[src/rtl/background_frame_scheduler_pkg.sv]
// background_frame_scheduler_pkg: shared PPU constants, FSM encoding and scroll helpers
package background_frame_scheduler_pkg;

    localparam int TILES_X_DEF  = 32;
    localparam int TILES_Y_DEF  = 30;
    localparam int TILE_PIX_DEF = 8;

    localparam logic [15:0] NT_BASE   = 16'h2000;
    localparam logic [15:0] NT_STRIDE = 16'h0400;

    localparam logic [2:0] S_IDLE    = 3'd0;
    localparam logic [2:0] S_LOAD    = 3'd1;
    localparam logic [2:0] S_ISSUE   = 3'd2;
    localparam logic [2:0] S_WAIT    = 3'd3;
    localparam logic [2:0] S_ADVANCE = 3'd4;
    localparam logic [2:0] S_FINISH  = 3'd5;

    // Rows 30..31 do not exist in a nametable, so such a scroll starts at row 0
    function automatic logic [4:0] wrap_ty(input logic [4:0] ty);
        return (ty >= 5'd30) ? 5'd0 : ty;
    endfunction

endpackage

[src/rtl/background_frame_scheduler_addr_calc.sv]
// bg_scroll_addr_calc: maps a screen tile plus coarse scroll to its nametable entry address
module bg_scroll_addr_calc
    import background_frame_scheduler_pkg::*;
(
    input  logic [4:0]  scr_col_i,
    input  logic [4:0]  scr_row_i,
    input  logic [4:0]  scroll_tx_i,
    input  logic [4:0]  scroll_ty_i,
    input  logic [1:0]  nt_select_i,
    output logic [15:0] base_addr_o,
    output logic [15:0] start_addr_o
);

    logic [5:0] sum_x;
    logic [5:0] sum_y;
    logic [4:0] sy;
    logic       hflip;
    logic       vflip;
    logic [1:0] idx;

    // Crossing a nametable edge flips into the neighbouring table horizontally or vertically
    always_comb begin
        sum_x        = {1'b0, scr_col_i} + {1'b0, scroll_tx_i};
        sum_y        = {1'b0, scr_row_i} + {1'b0, scroll_ty_i};
        hflip        = sum_x[5];
        vflip        = sum_y >= 6'd30;
        sy           = vflip ? 5'(sum_y - 6'd30) : sum_y[4:0];
        idx          = nt_select_i ^ {vflip, hflip};
        base_addr_o  = NT_BASE + NT_STRIDE * {14'd0, idx};
        start_addr_o = base_addr_o + {6'd0, sy, 5'd0} + {11'd0, sum_x[4:0]};
    end

endmodule

[src/rtl/background_frame_scheduler.sv]
// background_frame_scheduler: walks every screen tile of a frame and hands each one,
// with its scrolled nametable address, to the tile renderer one at a time.
module background_frame_scheduler
    import background_frame_scheduler_pkg::*;
#(
    parameter int TILES_X  = TILES_X_DEF,
    parameter int TILES_Y  = TILES_Y_DEF,
    parameter int TILE_PIX = TILE_PIX_DEF
) (
    input  logic        clk,
    input  logic        rst,
    input  logic        frame_start,
    input  logic        abort,
    input  logic [1:0]  nt_select,
    input  logic [4:0]  scroll_tx,
    input  logic [4:0]  scroll_ty,
    output logic        tile_start,
    input  logic        tile_done,
    output logic [15:0] nametable_base_addr,
    output logic [15:0] nametable_start_addr,
    output logic [7:0]  video_mem_row_start,
    output logic [7:0]  video_mem_col_start,
    output logic        busy,
    output logic        frame_done
);

    logic [2:0]  state_q, state_d;
    logic [1:0]  nt_q;
    logic [4:0]  tx_q, ty_q;
    logic [4:0]  col_q, col_d, row_q, row_d;
    logic [15:0] base_q, start_q;
    logic [15:0] base_c, start_c;
    logic [7:0]  row_pix_q, col_pix_q;
    logic        last_col, last_tile;

    assign last_col  = col_q == 5'(TILES_X - 1);
    assign last_tile = last_col && (row_q == 5'(TILES_Y - 1));
    assign col_d     = last_col ? 5'd0 : col_q + 5'd1;
    assign row_d     = last_col ? row_q + 5'd1 : row_q;

    bg_scroll_addr_calc u_calc (
        .scr_col_i   (col_q),
        .scr_row_i   (row_q),
        .scroll_tx_i (tx_q),
        .scroll_ty_i (ty_q),
        .nt_select_i (nt_q),
        .base_addr_o (base_c),
        .start_addr_o(start_c)
    );

    // Abort outranks every other transition, including a coincident tile_done
    always_comb begin
        state_d = state_q;
        case (state_q)
            S_IDLE:    state_d = frame_start ? S_LOAD : S_IDLE;
            S_LOAD:    state_d = S_ISSUE;
            S_ISSUE:   state_d = S_WAIT;
            S_WAIT:    state_d = tile_done ? S_ADVANCE : S_WAIT;
            S_ADVANCE: state_d = last_tile ? S_FINISH : S_LOAD;
            default:   state_d = S_IDLE;
        endcase
        if (abort && state_q != S_IDLE) state_d = S_IDLE;
    end

    always_ff @(posedge clk or negedge rst) begin
        if (!rst) begin
            state_q   <= S_IDLE;
            nt_q      <= '0;
            tx_q      <= '0;
            ty_q      <= '0;
            col_q     <= '0;
            row_q     <= '0;
            base_q    <= '0;
            start_q   <= '0;
            row_pix_q <= '0;
            col_pix_q <= '0;
        end else begin
            state_q <= state_d;
            if (state_q == S_IDLE && frame_start) begin
                nt_q  <= nt_select;
                tx_q  <= scroll_tx;
                ty_q  <= wrap_ty(scroll_ty);
                col_q <= '0;
                row_q <= '0;
            end
            if (state_q == S_LOAD && !abort) begin
                base_q    <= base_c;
                start_q   <= start_c;
                row_pix_q <= 8'(row_q * TILE_PIX);
                col_pix_q <= 8'(col_q * TILE_PIX);
            end
            if (state_q == S_ADVANCE && !abort && !last_tile) begin
                col_q <= col_d;
                row_q <= row_d;
            end
        end
    end

    assign tile_start           = state_q == S_ISSUE;
    assign frame_done           = state_q == S_FINISH;
    assign busy                 = state_q != S_IDLE;
    assign nametable_base_addr  = base_q;
    assign nametable_start_addr = start_q;
    assign video_mem_row_start  = row_pix_q;
    assign video_mem_col_start  = col_pix_q;

endmodule
[config.mk]
export PLATFORM = ihp-sg13g2
export DESIGN_NAME = background_frame_scheduler
export DESIGN_NICKNAME = d
export VERILOG_FILES = /design/src/rtl/background_frame_scheduler_pkg.sv /design/src/rtl/background_frame_scheduler_addr_calc.sv /design/src/rtl/background_frame_scheduler.sv
export SDC_FILE = /design/constraint.sdc
export NUM_CORES = 1
export LEC_CHECK = 0
export BUFFER_PORTS_ARGS = -buffer_cell sg13g2_buf_2
export CAP_MARGIN = 20
export CELL_PAD_IN_SITES_DETAIL_PLACEMENT = 1
export CELL_PAD_IN_SITES_GLOBAL_PLACEMENT = 1
export CORE_UTILIZATION = 30
export CTS_CLUSTER_SIZE = 4
export DETAILED_ROUTE_END_ITERATION = 6
export PLACE_DENSITY_LB_ADDON = 0.12
export SYNTH_ARGS = -nofsm -noshare
export SYNTH_HDL_FRONTEND = slang
export SYNTH_SLANG_ARGS = --single-unit
[constraint.sdc]
create_clock -name clk -period 2 [get_ports clk]
set_input_delay 0.1 -clock clk [delete_from_list [all_inputs] [get_ports clk]]
set_output_delay 0.1 -clock clk [all_outputs]
set_load 0.02 [all_outputs]
[ihp-sg13g2_excerpts/config.mk]
# Excerpt of ihp-sg13g2/config.mk
# The design's config.mk overrides what is set with ?=.
export DONT_USE_CELLS += \
sg13g2_lgcp_1 \
sg13g2_sighold \
sg13g2_slgcp_1 \
sg13g2_dfrbp_2
export MIN_ROUTING_LAYER    ?= Metal2
export MAX_ROUTING_LAYER    ?= Metal5
[ihp-sg13g2_excerpts/tech.lef]
# Excerpt of ihp-sg13g2/lef/sg13g2_tech.lef
LAYER Metal2
  TYPE ROUTING ;
  DIRECTION VERTICAL ;
  PITCH 0.48 ;
  WIDTH 0.20 ;
END Metal2
LAYER Metal3
  TYPE ROUTING ;
  DIRECTION HORIZONTAL ;
  PITCH 0.42 ;
  WIDTH 0.20 ;
END Metal3
LAYER Metal4
  TYPE ROUTING ;
  DIRECTION VERTICAL ;
  PITCH 0.48 ;
  WIDTH 0.20 ;
END Metal4
LAYER Metal5
  TYPE ROUTING ;
  DIRECTION HORIZONTAL ;
  PITCH 0.42 ;
  WIDTH 0.20 ;
END Metal5
# Excerpt of ihp-sg13g2/lef/sg13g2_stdcell.lef
SITE CoreSite
  CLASS CORE ;
  SIZE 0.48 BY 3.78 ;
END CoreSite
[ihp-sg13g2_excerpts/setRC.tcl]
# Excerpt of ihp-sg13g2/setRC.tcl
# kohm/um and pF/um, for estimates until the routed wires are extracted.
set_layer_rc -layer Metal2 -resistance 2.53519E-03 -capacitance 1.69121E-04
set_layer_rc -layer Metal3 -resistance 1.54329E-03 -capacitance 1.82832E-04
set_layer_rc -layer Metal4 -resistance 6.31424E-04 -capacitance 1.66454E-04
set_layer_rc -layer Metal5 -resistance 6.84051E-04 -capacitance 8.57431E-05
set_wire_rc -signal -resistance 2.07259E-03 -capacitance 1.73072E-04
set_wire_rc -clock -resistance 2.48603E-03 -capacitance 1.44812E-04
[ihp-sg13g2_excerpts/cells.lib]
/* Parts of the Liberty data used for synthesis and timing (excerpt, values as in the source).
   Cells: for some kinds of gate, the type with the most total area after synthesis of the first
   run. It also covers part of the worst setup path after layout of the first run. Delay tables are
   given for some arcs of that path. Where several tables fit an arc's edges, the slowest sets its
   delay; tables that set no delay on this path are left out. Everything else is left out. */
/* ihp-sg13g2/lib/sg13g2_stdcell_typ_1p20V_25C.lib */
library (sg13g2_stdcell_typ_1p20V_25C) {
  delay_model : table_lookup;
  capacitive_load_unit (1,pf);
  leakage_power_unit : "1pW";
  time_unit : "1ns";
  voltage_unit : "1V";
  nom_temperature : 25;
  nom_voltage : 1.2;
  operating_conditions (sg13g2_stdcell_typ_1p20V_25C) {
    process : 1;
    temperature : 25;
    voltage : 1.2;
  }
  lu_table_template (TIMING_DELAY_7x7ds1) {
    variable_1 : input_net_transition;
    variable_2 : total_output_net_capacitance;
  }
  cell (sg13g2_a21o_1) {
    area : 12.7008;
    pin (X) {
      direction : "output";
      function : "((A1*A2)+B1)";
      timing () {
        related_pin : "A1";
        timing_sense : positive_unate;
        timing_type : combinational;
        when : "!B1";
        cell_rise (TIMING_DELAY_7x7ds1) {
          index_1 ("0.0186, 0.0966, 0.174, 0.3294, 0.6408, 1.263, 2.5074");
          index_2 ("0.001, 0.0234, 0.039, 0.0648, 0.108, 0.18, 0.3");
          values ( \
            "0.0807687, 0.15146, 0.195473, 0.267231, 0.386899, 0.586296, 0.918436", \
            "0.116643, 0.187459, 0.231451, 0.303439, 0.423359, 0.623019, 0.954578", \
            "0.142067, 0.214006, 0.258032, 0.330026, 0.450148, 0.649615, 0.981533", \
            "0.179515, 0.252822, 0.297045, 0.368987, 0.488854, 0.688005, 1.02054", \
            "0.23237, 0.310828, 0.354629, 0.426105, 0.545922, 0.745166, 1.07728", \
            "0.304206, 0.395567, 0.439475, 0.510596, 0.629839, 0.829268, 1.1608", \
            "0.396364, 0.507762, 0.554141, 0.625639, 0.74573, 0.944857, 1.27636" \
          );
        }
      }
    }
    pin (A1) {
      direction : "input";
      capacitance : 0.00271758;
    }
    pin (A2) {
      direction : "input";
      capacitance : 0.00280734;
    }
    pin (B1) {
      direction : "input";
      capacitance : 0.00263163;
    }
  }
  cell (sg13g2_buf_1) {
    area : 7.2576;
    cell_leakage_power : 110.317;
    pin (X) {
      direction : "output";
      function : "A";
      timing () {
        related_pin : "A";
        timing_sense : positive_unate;
        timing_type : combinational;
        cell_rise (TIMING_DELAY_7x7ds1) {
          index_1 ("0.0186, 0.0966, 0.174, 0.3294, 0.6408, 1.263, 2.5074");
          index_2 ("0.001, 0.0234, 0.039, 0.0648, 0.108, 0.18, 0.3");
          values ( \
            "0.0497009, 0.115315, 0.158891, 0.230819, 0.350969, 0.551218, 0.884669", \
            "0.0829743, 0.149228, 0.192875, 0.26469, 0.385024, 0.585176, 0.91895", \
            "0.103788, 0.170779, 0.214343, 0.286279, 0.406452, 0.606907, 0.940268", \
            "0.132908, 0.202704, 0.246186, 0.317797, 0.437829, 0.63809, 0.971759", \
            "0.172056, 0.249008, 0.292117, 0.363637, 0.483223, 0.683356, 1.01661", \
            "0.224761, 0.315172, 0.358203, 0.429152, 0.5489, 0.747993, 1.08054", \
            "0.295565, 0.406667, 0.45348, 0.525325, 0.64542, 0.845755, 1.1786" \
          );
        }
      }
    }
    pin (A) {
      direction : "input";
      capacitance : 0.00226339;
    }
  }
  cell (sg13g2_dfrbpq_1) {
    area : 48.9888;
    cell_leakage_power : 510.516;
    pin (Q) {
      direction : "output";
      function : "IQ";
    }
    pin (CLK) {
      direction : "input";
      capacitance : 0.00276968;
    }
    pin (D) {
      direction : "input";
      capacitance : 0.00141962;
    }
    pin (RESET_B) {
      direction : "input";
      capacitance : 0.00508666;
    }
    ff (IQ,IQN) {
      clear : "RESET_B'";
      clocked_on : "CLK";
      next_state : "D";
    }
  }
  cell (sg13g2_o21ai_1) {
    area : 9.072;
    cell_leakage_power : 126.64;
    pin (Y) {
      direction : "output";
      function : "!((A1+A2)*B1)";
      timing () {
        related_pin : "A2";
        timing_sense : negative_unate;
        timing_type : combinational;
        cell_rise (TIMING_DELAY_7x7ds1) {
          index_1 ("0.0186, 0.0966, 0.174, 0.3294, 0.6408, 1.263, 2.5074");
          index_2 ("0.001, 0.0234, 0.039, 0.0648, 0.108, 0.18, 0.3");
          values ( \
            "0.0584838, 0.216364, 0.323736, 0.501108, 0.797254, 1.29094, 2.11355", \
            "0.0878974, 0.251992, 0.359716, 0.537206, 0.834034, 1.32767, 2.1505", \
            "0.108542, 0.286795, 0.394957, 0.572486, 0.869307, 1.3633, 2.186", \
            "0.138326, 0.351492, 0.466028, 0.646014, 0.942668, 1.43697, 2.25916", \
            "0.182284, 0.454787, 0.590403, 0.787454, 1.09313, 1.58775, 2.4096", \
            "0.246029, 0.602823, 0.773941, 1.01491, 1.36082, 1.8818, 2.7062", \
            "0.341258, 0.812032, 1.03885, 1.34698, 1.78162, 2.39048, 3.28783" \
          );
        }
      }
    }
    pin (A1) {
      direction : "input";
      capacitance : 0.00337155;
    }
    pin (A2) {
      direction : "input";
      capacitance : 0.0033406;
    }
    pin (B1) {
      direction : "input";
      capacitance : 0.00320963;
    }
  }
  cell (sg13g2_xnor2_1) {
    area : 14.5152;
    cell_leakage_power : 194.767;
    pin (Y) {
      direction : "output";
      function : "!(A^B)";
    }
    pin (A) {
      direction : "input";
      capacitance : 0.00562179;
    }
    pin (B) {
      direction : "input";
      capacitance : 0.00508831;
    }
  }
}
## Cells and area after synthesis of the first run, for the excerpt's cell types

Instances and area:

| library cell | count | area (µm²) |
|---|---|---|
| dfrbpq_1 | 48 | 2351.5 |
| xnor2_1 | 20 | 290.3 |
| o21ai_1 | 31 | 281.2 |
| buf_1 | 38 | 275.8 |
| a21o_1 | 4 | 50.8 |
| types not in the excerpt (27) | 185 | 1828.7 |
| all cells | 326 | 5078.2 |

## Cell delays on the worst setup path of the routed design of the first run

With extracted wires. A load is pins plus wire; the timer also models wire resistance, so a delay can differ from the table's value at that load.

| launch | value |
|---|---|
| kind | flip-flop to flip-flop |
| launch clock arrival | 0.2282 ns |

Arcs:

| library cell | timing arc | edges | wire delay to the input (ns) | input transition (ns) | load capacitance (pF) | cell delay (ns) | arrival at the output (ns) |
|---|---|---|---|---|---|---|---|
| dfrbpq_1 | CLK -> Q | rise -> rise | 0.0000 | 0.0421 | 0.0326 | 0.2583 | 0.4865 |
| buf_1 | A -> X | rise -> rise | 0.0005 | 0.1376 | 0.0312 | 0.1821 | 0.6691 |
| nor2_2 | A -> Y | rise -> fall | 0.0001 | 0.1332 | 0.0182 | 0.0936 | 0.7627 |
| a221oi_1 | A1 -> Y | fall -> rise | 0.0001 | 0.0701 | 0.0191 | 0.2885 | 1.0514 |
| a221oi_1 | A2 -> Y | rise -> fall | 0.0001 | 0.2961 | 0.0154 | 0.2234 | 1.2749 |
| o21ai_1 | A2 -> Y | fall -> rise | 0.0002 | 0.1597 | 0.0079 | 0.1586 | 1.4337 |
| a21o_1 | A1 -> X | rise -> rise | 0.0000 | 0.1313 | 0.0042 | 0.1382 | 1.5719 |
| a21oi_1 | A1 -> Y | rise -> fall | 0.0000 | 0.0347 | 0.0036 | 0.0568 | 1.6288 |
| a221oi_1 | C1 -> Y | fall -> rise | 0.0000 | 0.0434 | 0.0027 | 0.0824 | 1.7112 |

| end of the path | value |
|---|---|
| data arrival time | 1.7112 ns |
| required time | 2.0938 ns |
| slack | 0.3825 ns |

==> out/qor.txt, run 1 <==
status: finished clean
root buffer cell: buf_4
first-pass GRT wire length: 16.2 mm
max_cap viols: 0
clock skew: 6.73 ps
total I/O pin count: 68
Yosys cell types: 32
largest net degree at the start of global routing: 9
Synth top area share: 46.3%
Clock Latency Late Sink: 230 ps
Worst R2R Setup Slack: 380 ps
Port Buffer Count: 45
#FFs+latches synth: 48
Max VDD drop: 0.00388 V
RSZ-0062 raised after global routing: no
initial antenna violation count: 0
leak pwr: 0.679 uW
Layout area overhead: 10.0%
core area: 16700 um^2
dpl hpwl: 8.14 mm
critical path class: reg -> reg
Int Pwr: 2120 uW
fin crit period: 1620 ps
Routed Metal4 length: 55 um
final instance area: 5590 um^2
WL/cell: 26.5 um
Setup crit end kind: register
GRT Overall Usage: 5.26%
via/cell ratio: 6.07
CP max-delay cell: a221oi_1
clock tree sinks: 48
post-cts resize count: 0
Final Hold Violating Endpoints: 0
Primary FF master, synth: dfrbpq_1
Routed Antenna Nets: 0
hold buffers post-CTS: 0
CP required: 2090 ps
R2R depth: 8
area leader, netlist: dfrbpq_1
WP data arrival: 1710 ps
Warnings, synthesis: 1
Combinational Power Share: 26.4%
cells along the critical path: buf_1 > nor2_2 > a221oi_1 > a221oi_1 > o21ai_1 > a21o_1 > a21oi_1 > a221oi_1
Commonest cells post-synth: 48 x dfrbpq_1, 38 x buf_1, 31 x o21ai_1
via count: 2323
Crit path top cell by count: a221oi_1
Sw Ratio: 27.4%
synthesized area: 5080 um^2
Min-Delay Startpoint: nt_select[0]
Seq/Total Area, Yosys: 46.3%
wire length on Metal2: 4.79 mm
Hold WS: 21.6 ps
Post-CTS Setup Repair Bufs: 0
Avg Cell Area, Syn: 15.6 um^2
FILL cells: 1230
grt ovf: 0
top cells by area, synth: dfrbpq_1 46%, xnor2_1 5.7%, o21ai_1 5.5%
Hold EP: nt_q[0]
clock slew at reported path FFs: 50 ps
DRC viols: 0
total CTS buffers: 9
WHS Path Cells: 3
Net Sw Power: 801 uW
Tapcells: 0
DR iter-0 viols: 88
r2r startpoint: row_q[2]
Starting Density: 30.5%
First-pass DRT Iterations: 4
Clock Tree Buf Depth: 2
# diodes: 0
vias in the first global route: 2541
Area after DPL: 5440 um^2
FF-to-FF End: nametable_start_addr[7]
overall power: 2920 uW
final-report setup violation count: 0
share of cells above drive strength 1: 15.1%
H-tree depth: 3
fin. max-slew vios: 0
top-count cell post-synth: dfrbpq_1
crit path launch type: register
Total Wirelength: 10.1 mm
die height: 165 um
Synth Instances: 326
die area: 27300 um^2
row count: 34
Reg power frac: 60.9%
Hold Path Class: in -> reg
period utilization: 80.9%
Final GP Congestion: 0.506
CP Max Fanout: 8
Power Density: 523 nW/um^2
Max-slew headroom: 88.2%
Worst Tran Pin Value: 296 ps
Setup Total Neg Slack: 0 ps
pins over their fanout limit: 0
CP peak stage delay: 290 ps
nets@finish: 402
die width: 165 um
Clk network pwr share: 12.7%
Metal3 routed WL: 5.30 mm
Max Fclk: 0.618 GHz
CTS tree: built
## placed cells by master, fill, tap and decap left out, types with 12 or more instances in the layout
master	count
dfrbpq_1	48
buf_1	24
tielo	22
nor2_1	26
a21oi_1	18
buf_2	46
inv_1	17
nand2_1	28
xnor2_1	20
nand3_1	16
o21ai_1	31
mux2_1	12
## per-layer routing
metal   global-route usage, %  vias up  share of wire [%]
Metal1                      -     1225                  -
Metal4                      0        0               0.54
Metal3                   9.30       10                 52
Metal2                   12.0     1088                 47
Metal5                      0        -                  0
## stage by stage
stage                     utilization (%)  cells  worst slack, ps
after floorplan                         -    347              683
after global placement               32.7    373              493
after detailed placement             32.7    373              424
after CTS                            33.4    382              404
after global routing                 33.5    383              184
final                                33.5    383              383
## cell type report
class                      instances  area [um^2]  share of cell area [%]
multi-input combinational        216         2240                    40.2
timing repair buffer              71          608                    10.9
inverter                          17         92.5                    1.66
sequential                        48         2350                    42.1
tie                               22          160                    2.86
clock buffer                       9          131                    2.34
## kinds of logic (layout without fill, tap and decap cells)
family,after synthesis,after routing,share of synthesized area (%)
simple gates,111,111,19.1
compound gates,67,67,13.3
buf+inv,61,97,9.36
flops,48,48,46.3
xor+xnor,25,25,7.15
mux,13,13,4.68
other cells,1,22,0.143
## power by group through the flow
stage / sequential (uW) / clock, uW / combinational (uW)
global placement: 1790 / 0 / 779
detailed placement: 1800 / 0 / 781
CTS: 1780 / 394 / 785
finish: 1780 / 372 / 771
floorplan: 1800 / 0 / 519
global route: 1810 / 429 / 864
## worst max path at each step
stage                     slack (ps)      from  cells after the start                 endpoint
after floorplan                  680  row_q[0]                      8  nametable_start_addr[7]
after global placement           490  row_q[2]                      8  nametable_start_addr[7]
after detailed placement         420  row_q[2]                      8  nametable_start_addr[7]
after CTS                        400  row_q[2]                      8  nametable_start_addr[7]
after global routing             180  row_q[2]                      8  nametable_start_addr[7]
final                            380  row_q[2]                      8  nametable_start_addr[7]
## registers in the layout, indices dropped and copies added (netlist names)
signal                cells
nametable_start_addr     13
col_q                     5
row_q                     5
tx_q                      5
ty_q                      5
video_mem_col_start       5
video_mem_row_start       5
state_q                   3
nt_q                      2
## critical path: cells and delay by family, from the launching register on
| family | cells | cell delay [ps] |
|---|---|---|
| AOI/OAI and AO/OA | 6 | 950 |
| DFF | 1 | 260 |
| buffers and inverters | 1 | 180 |
| and+or+nand+nor | 1 | 90 |
Power figures use the tool's default switching activity.
==> inputs of run 2 (changes only) <==
==> constraint.sdc (replaced) <==
create_clock -name clk -period 1.5 [get_ports clk]
set_input_delay 0.075 -clock clk [delete_from_list [all_inputs] [get_ports clk]]
set_output_delay 0.075 -clock clk [all_outputs]
set_load 0.02 [all_outputs]
==> run 2 against run 1 <==
  * Total power increased by 38%
  * Register-to-register slack worse by 280 ps
  * Clock power rose by 36%
==> out/qor.txt, run 2 (synthesis gave the netlist of run 1 again) <==
status: finished clean
Power Density: 681 nW/um^2 (+30%)
pins over their fanout limit: 0 (unchanged)
die height: 165 um (unchanged)
leak pwr: 0.659 uW (-3.1%)
wire length on Metal2: 5.19 mm (+8.4%)
final-report setup violation count: 0 (unchanged)
DR iter-0 viols: 96 (+9.1%)
initial antenna violation count: 0 (unchanged)
final instance area: 5900 um^2 (+5.7%)
H-tree depth: 3 (unchanged)
Top Metal Used: Metal4
Total Wirelength: 10.8 mm (+6.5%)
fin crit period: 1400 ps (-218 ps)
Routed Metal4 length: 81 um (+47%)
CP Max Fanout: 8 (unchanged)
share of cells above drive strength 1: 17.6% (+2.4 points)
critical path class: reg -> reg
Area after DPL: 5570 um^2 (+2.5%)
Hold WS: 18.9 ps (-2.73 ps)
nets@finish: 434 (+8.0%)
grt ovf: 0 (unchanged)
clock tree sinks: 48 (unchanged)
Port Buffer Count: 45 (unchanged)
row count: 34 (unchanged)
DRC viols: 0 (unchanged)
most frequent cells in the layout: 51 x buf_2, 46 x buf_1, 42 x dfrbpq_1, 31 x o21ai_1, 28 x nand2_1
Tapcells: 0 (unchanged)
First-pass DRT Iterations: 4 (unchanged)
Max-slew headroom: 89.7% (+1.5 points)
clock slew at reported path FFs: 50 ps (about the same)
most common cell after layout, fill and taps aside: buf_2
total I/O pin count: 68 (unchanged)
GRT Overall Usage: 5.50% (+0.24 points)
WP data arrival: 1500 ps (-210 ps)
WL/cell: 26.0 um (-1.7%)
Clock Latency Late Sink: 230 ps (about the same)
RSZ-0062 raised after global routing: yes
period utilization: 93.3% (+12 points)
Worst Tran Pin Value: 259 ps (-36.7 ps)
total CTS buffers: 9 (unchanged)
largest net degree at the start of global routing: 9 (unchanged)
CP required: 1600 ps (-490 ps)
FILL cells: 1232 (+0.16%)
via count: 2430 (+4.6%)
fin. max-slew vios: 0 (unchanged)
via/cell ratio: 5.86 (-3.5%)
Setup crit end kind: register
first-pass GRT wire length: 16.9 mm (+4.5%)
vias in the first global route: 2676 (+5.3%)
Max VDD drop: 0.0101 V (+160%)
Layout area overhead: 16.2%
Largest register FFs: 13 (unchanged)
die width: 165 um (unchanged)
Routed Antenna Nets: 0 (unchanged)
Final Hold Violating Endpoints: 0 (unchanged)
Hold Path Class: in -> reg
dpl hpwl: 8.44 mm (+3.7%)
root buffer cell: buf_4
Metal3 routed WL: 5.53 mm (+4.5%)
Max Fclk: 0.714 GHz (+16%)
# diodes: 0 (unchanged)
crit path launch type: register
Starting Density: 30.5% (unchanged)
Clock Tree Buf Depth: 2 (unchanged)
max_cap viols: 0 (unchanged)
core area: 16700 um^2 (unchanged)
die area: 27300 um^2 (unchanged)
CTS tree: built
clock skew: 4.12 ps (-2.61 ps)
Final GP Congestion: 0.519 (+2.6%)
## run 2: final cells by class
type	instances	area, um^2	area share (%)
tie cells	22	160	2.71
flip-flops and latches	48	2360	40.0
clock buffers	9	131	2.21
inverters	17	92.5	1.57
repair buffers	103	893	15.1
multi-input cells	216	2260	38.4
## run 2: critical path: stages (launching register included)
cell and delay, ps:
dfrbpq_2 220, a21oi_1 130, buf_1 130, a21oi_1 80, a221oi_1 260, or3_2 170
nand4_1 130, a21oi_2 100, a221oi_1 40
## run 2: path summary, 6_finish.rpt
kind                                          from                 endpoint  slack, ps  depth (start not counted)
min in group asynchronous                      rst                  nt_q[1]         70                          1
min reg2reg                nametable_start_addr[6]  nametable_start_addr[6]        290                          2
max reg2reg                                ty_q[0]  nametable_start_addr[7]        100                          8
max in group asynchronous                      rst   video_mem_col_start[7]        990                          3
max                                        ty_q[0]  nametable_start_addr[7]        100                          8
min                                   scroll_ty[4]                  ty_q[4]         20                          3
## run 2: stage by stage
stage	utilization [%]	setup TNS [ps]	total power (uW)	instances	setup slack [ps]
floorplan	-	0	3100	347	183
global placement	33.5	0	3470	390	96.1
detailed placement	33.5	0	3490	390	29.5
CTS	34.5	0	4010	402	5.54
global route	35.4	-61.4	4260	415	-38.5
finish	35.4	0	4020	415	100
## run 2: metal layers
layer	global-route usage, %	up-vias
Metal3	10.1	20
Metal5	0	-
Metal1	-	1285
Metal4	0	0
Metal2	12.0	1125
## run 2: timing repair
item                                    CTS  global route
endpoints found under the setup margin    0             5
resized for setup                         0            10
hold buffers                              3             2
setup buffers                             0            11
endpoints found under the hold margin     4             2
## run 2: power by group
part	total, uW	internal (uW)	switching [uW]
logic	1140	498	645
clock network	506	221	284
registers	2370	2170	197
total	4020	2890	1130
==> inputs of run 3 (changes only) <==
==> constraint.sdc (replaced) <==
create_clock -name clk -period 1.5 [get_ports clk]
set_input_delay 0.45 -clock clk [delete_from_list [all_inputs] [get_ports clk]]
set_output_delay 0.45 -clock clk [all_outputs]
set_load 0.02 [all_outputs]
==> run 3 against run 2 <==
  * Die area unchanged
  * Global-route usage shrank 0.12 points
  * Total power decreased by 1.1%
  * Maximum frequency decreased by 2.2%
  * Cell area fell by 1.8%
  * Wire length fell by 3.5%
  * Non-clock buffer count is 9 lower
  * Count of clock-buffer cells in the layout unchanged
  * Register-to-register slack worse by 30 ps
  * Flip-flop and latch count is the same
  * Hold slack improved by 270 ps
  * Sequential share of layout area is 0.62 points higher
  * Highest routed layer is now Metal5
==> out/qor.txt, run 3 (synthesis gave the netlist of run 1 again) <==
GRT Overall Usage: 5.38% (-0.12 points)
die width: 165 um (unchanged)
initial antenna violation count: 0 (unchanged)
via count: 2374 (-2.3%)
final-report setup violation count: 0 (unchanged)
WP data arrival: 1550 ps (+50 ps)
die area: 27300 um^2 (unchanged)
grt ovf: 0 (unchanged)
Tapcells: 0 (unchanged)
# diodes: 0 (unchanged)
overall power: 3970 uW (-1.1%)
Routed Antenna Nets: 0 (unchanged)
clock tree sinks: 48 (unchanged)
wire length on Metal2: 5.05 mm (-2.7%)
largest net degree at the start of global routing: 9 (unchanged)
clock skew: 6.19 ps (+2.06 ps)
Clock Latency Late Sink: 230 ps (about the same)
Starting Density: 30.5% (unchanged)
root buffer cell: buf_4
dpl hpwl: 8.32 mm (-1.3%)
leak pwr: 0.665 uW (+0.92%)
first-pass GRT wire length: 16.7 mm (-1.4%)
most common cell after layout, fill and taps aside: buf_2
DRC viols: 0 (unchanged)
Total Wirelength: 10.4 mm (-3.5%)
via/cell ratio: 5.85 (-0.14%)
die height: 165 um (unchanged)
DR iter-0 viols: 117 (+22%)
Routed Metal4 length: 26 um (-68%)
share of cells above drive strength 1: 18.5% (+0.88 points)
Metal3 routed WL: 5.35 mm (-3.4%)
Power Density: 685 nW/um^2 (+0.64%)
Final Hold Violating Endpoints: 0 (unchanged)
critical path class: reg -> reg
crit path launch type: register
Largest register FFs: 13 (unchanged)
fin crit period: 1430 ps (+32.0 ps)
Clock Tree Buf Depth: 2 (unchanged)
Max Fclk: 0.698 GHz (-2.2%)
DP Worst Slack: 79.3 ps (+49.9 ps)
Layout area overhead: 14.2%
final worst slack: 68.0 ps (-32.0 ps)
most frequent cells in the layout: 56 x buf_2, 45 x dfrbpq_1, 36 x buf_1, 31 x o21ai_1, 27 x nand2_1
CP Max Fanout: 5 (-3)
total I/O pin count: 68 (unchanged)
status: finished clean
Max-slew headroom: 90.3% (+0.61 points)
hold buffers post-CTS: 0 (-3)
total CTS buffers: 9 (unchanged)
max_cap viols: 0 (unchanged)
CP required: 1620 ps (+20 ps)
Setup Total Neg Slack: 0 ps (unchanged)
row count: 34 (unchanged)
Worst Tran Pin Value: 244 ps (-15.3 ps)
CTS tree: built
Hold WS: 285 ps (+266 ps)
period utilization: 95.5% (+2.1 points)
Final Non-Filler Cells: 406 (-2.2%)
clock slew at reported path FFs: 50 ps (about the same)
pins over their fanout limit: 0 (unchanged)
Hold Path Class: reg -> reg
Port Buffer Count: 45 (unchanged)
vias in the first global route: 2712 (+1.3%)
WL/cell: 25.7 um (-1.4%)
dpl cells: 389 (-0.26%)
Final GP Congestion: 0.507 (-2.3%)
H-tree depth: 3 (unchanged)
Setup crit end kind: register
Max VDD drop: 0.00533 V (-47%)
First-pass DRT Iterations: 4 (unchanged)
core area: 16700 um^2 (unchanged)
fin. max-slew vios: 0 (unchanged)
nets@finish: 425 (-2.1%)
-- run 3: cell count changes in the layout (fill, tap and decap cells not counted), moves of 3 or more --
cell / change
dlygate4sd3_1: -5
dfrbpq_1: +3
dfrbpq_2: -3
buf_1: -10
buf_2: +5
-- run 3: area by class of cell --
class / instances / area, um^2
Fill cell: 1229 / 10900
Sequential cell: 48 / 2360
Multi-Input combinational cell: 216 / 2250
Timing Repair Buffer: 94 / 807
Tie cell: 22 / 160
Clock buffer: 9 / 131
Inverter: 17 / 92.5
-- run 3: final timing paths --
path / startpoint / slack [ps] / depth (start not counted) / endpoint
setup / recovery: row_q[1] / 70 / 10 / nametable_start_addr[9]
hold / removal: video_mem_row_start[4] / 280 / 2 / video_mem_row_start[4]
setup reg to reg: row_q[1] / 70 / 10 / nametable_start_addr[9]
hold reg to reg: video_mem_row_start[4] / 280 / 2 / video_mem_row_start[4]
max in group asynchronous: rst / 690 / 3 / nametable_start_addr[2]
min in group asynchronous: rst / 480 / 1 / video_mem_row_start[3]
-- run 3: timing repair --
item | in CTS | in global routing
setup endpoints to repair | 0 | 6
gates resized for setup | 0 | 6
setup buffers | 0 | 8
-- run 3: through the flow --
| step | instance area, um^2 | util (%) |
|---|---|---|
| final | 5800 | 34.8 |
| after floorplan | 5230 | - |
| after CTS | 5720 | 34.3 |
| after global placement | 5590 | 33.6 |
| after global routing | 5800 | 34.8 |
| after detailed placement | 5590 | 33.6 |
-- run 3: critical path: stages, from the launching register on --
cell      delay [ps]
dfrbpq_1         230
nand4_1          140
buf_2            120
o21ai_1          170
buf_1            120
buf_1             70
nand2_1           50
a22oi_1           90
a21o_1           130
a221oi_1          80
a21o_1           120
-- run 3: report_power, final --
group	total [uW]	switching [uW]	internal (uW)
Clock	495	274	221
Combinational	1110	624	486
Sequential	2370	197	2170
-- run 3: layer usage --
layer / track usage [%] / vias to the layer above / share of wire, %
Metal1: - / 1264 / -
Metal5: 0 / - / 0.067
Metal2: 12.0 / 1100 / 48
Metal4: 0 / 2 / 0.25
Metal3: 9.69 / 8 / 51
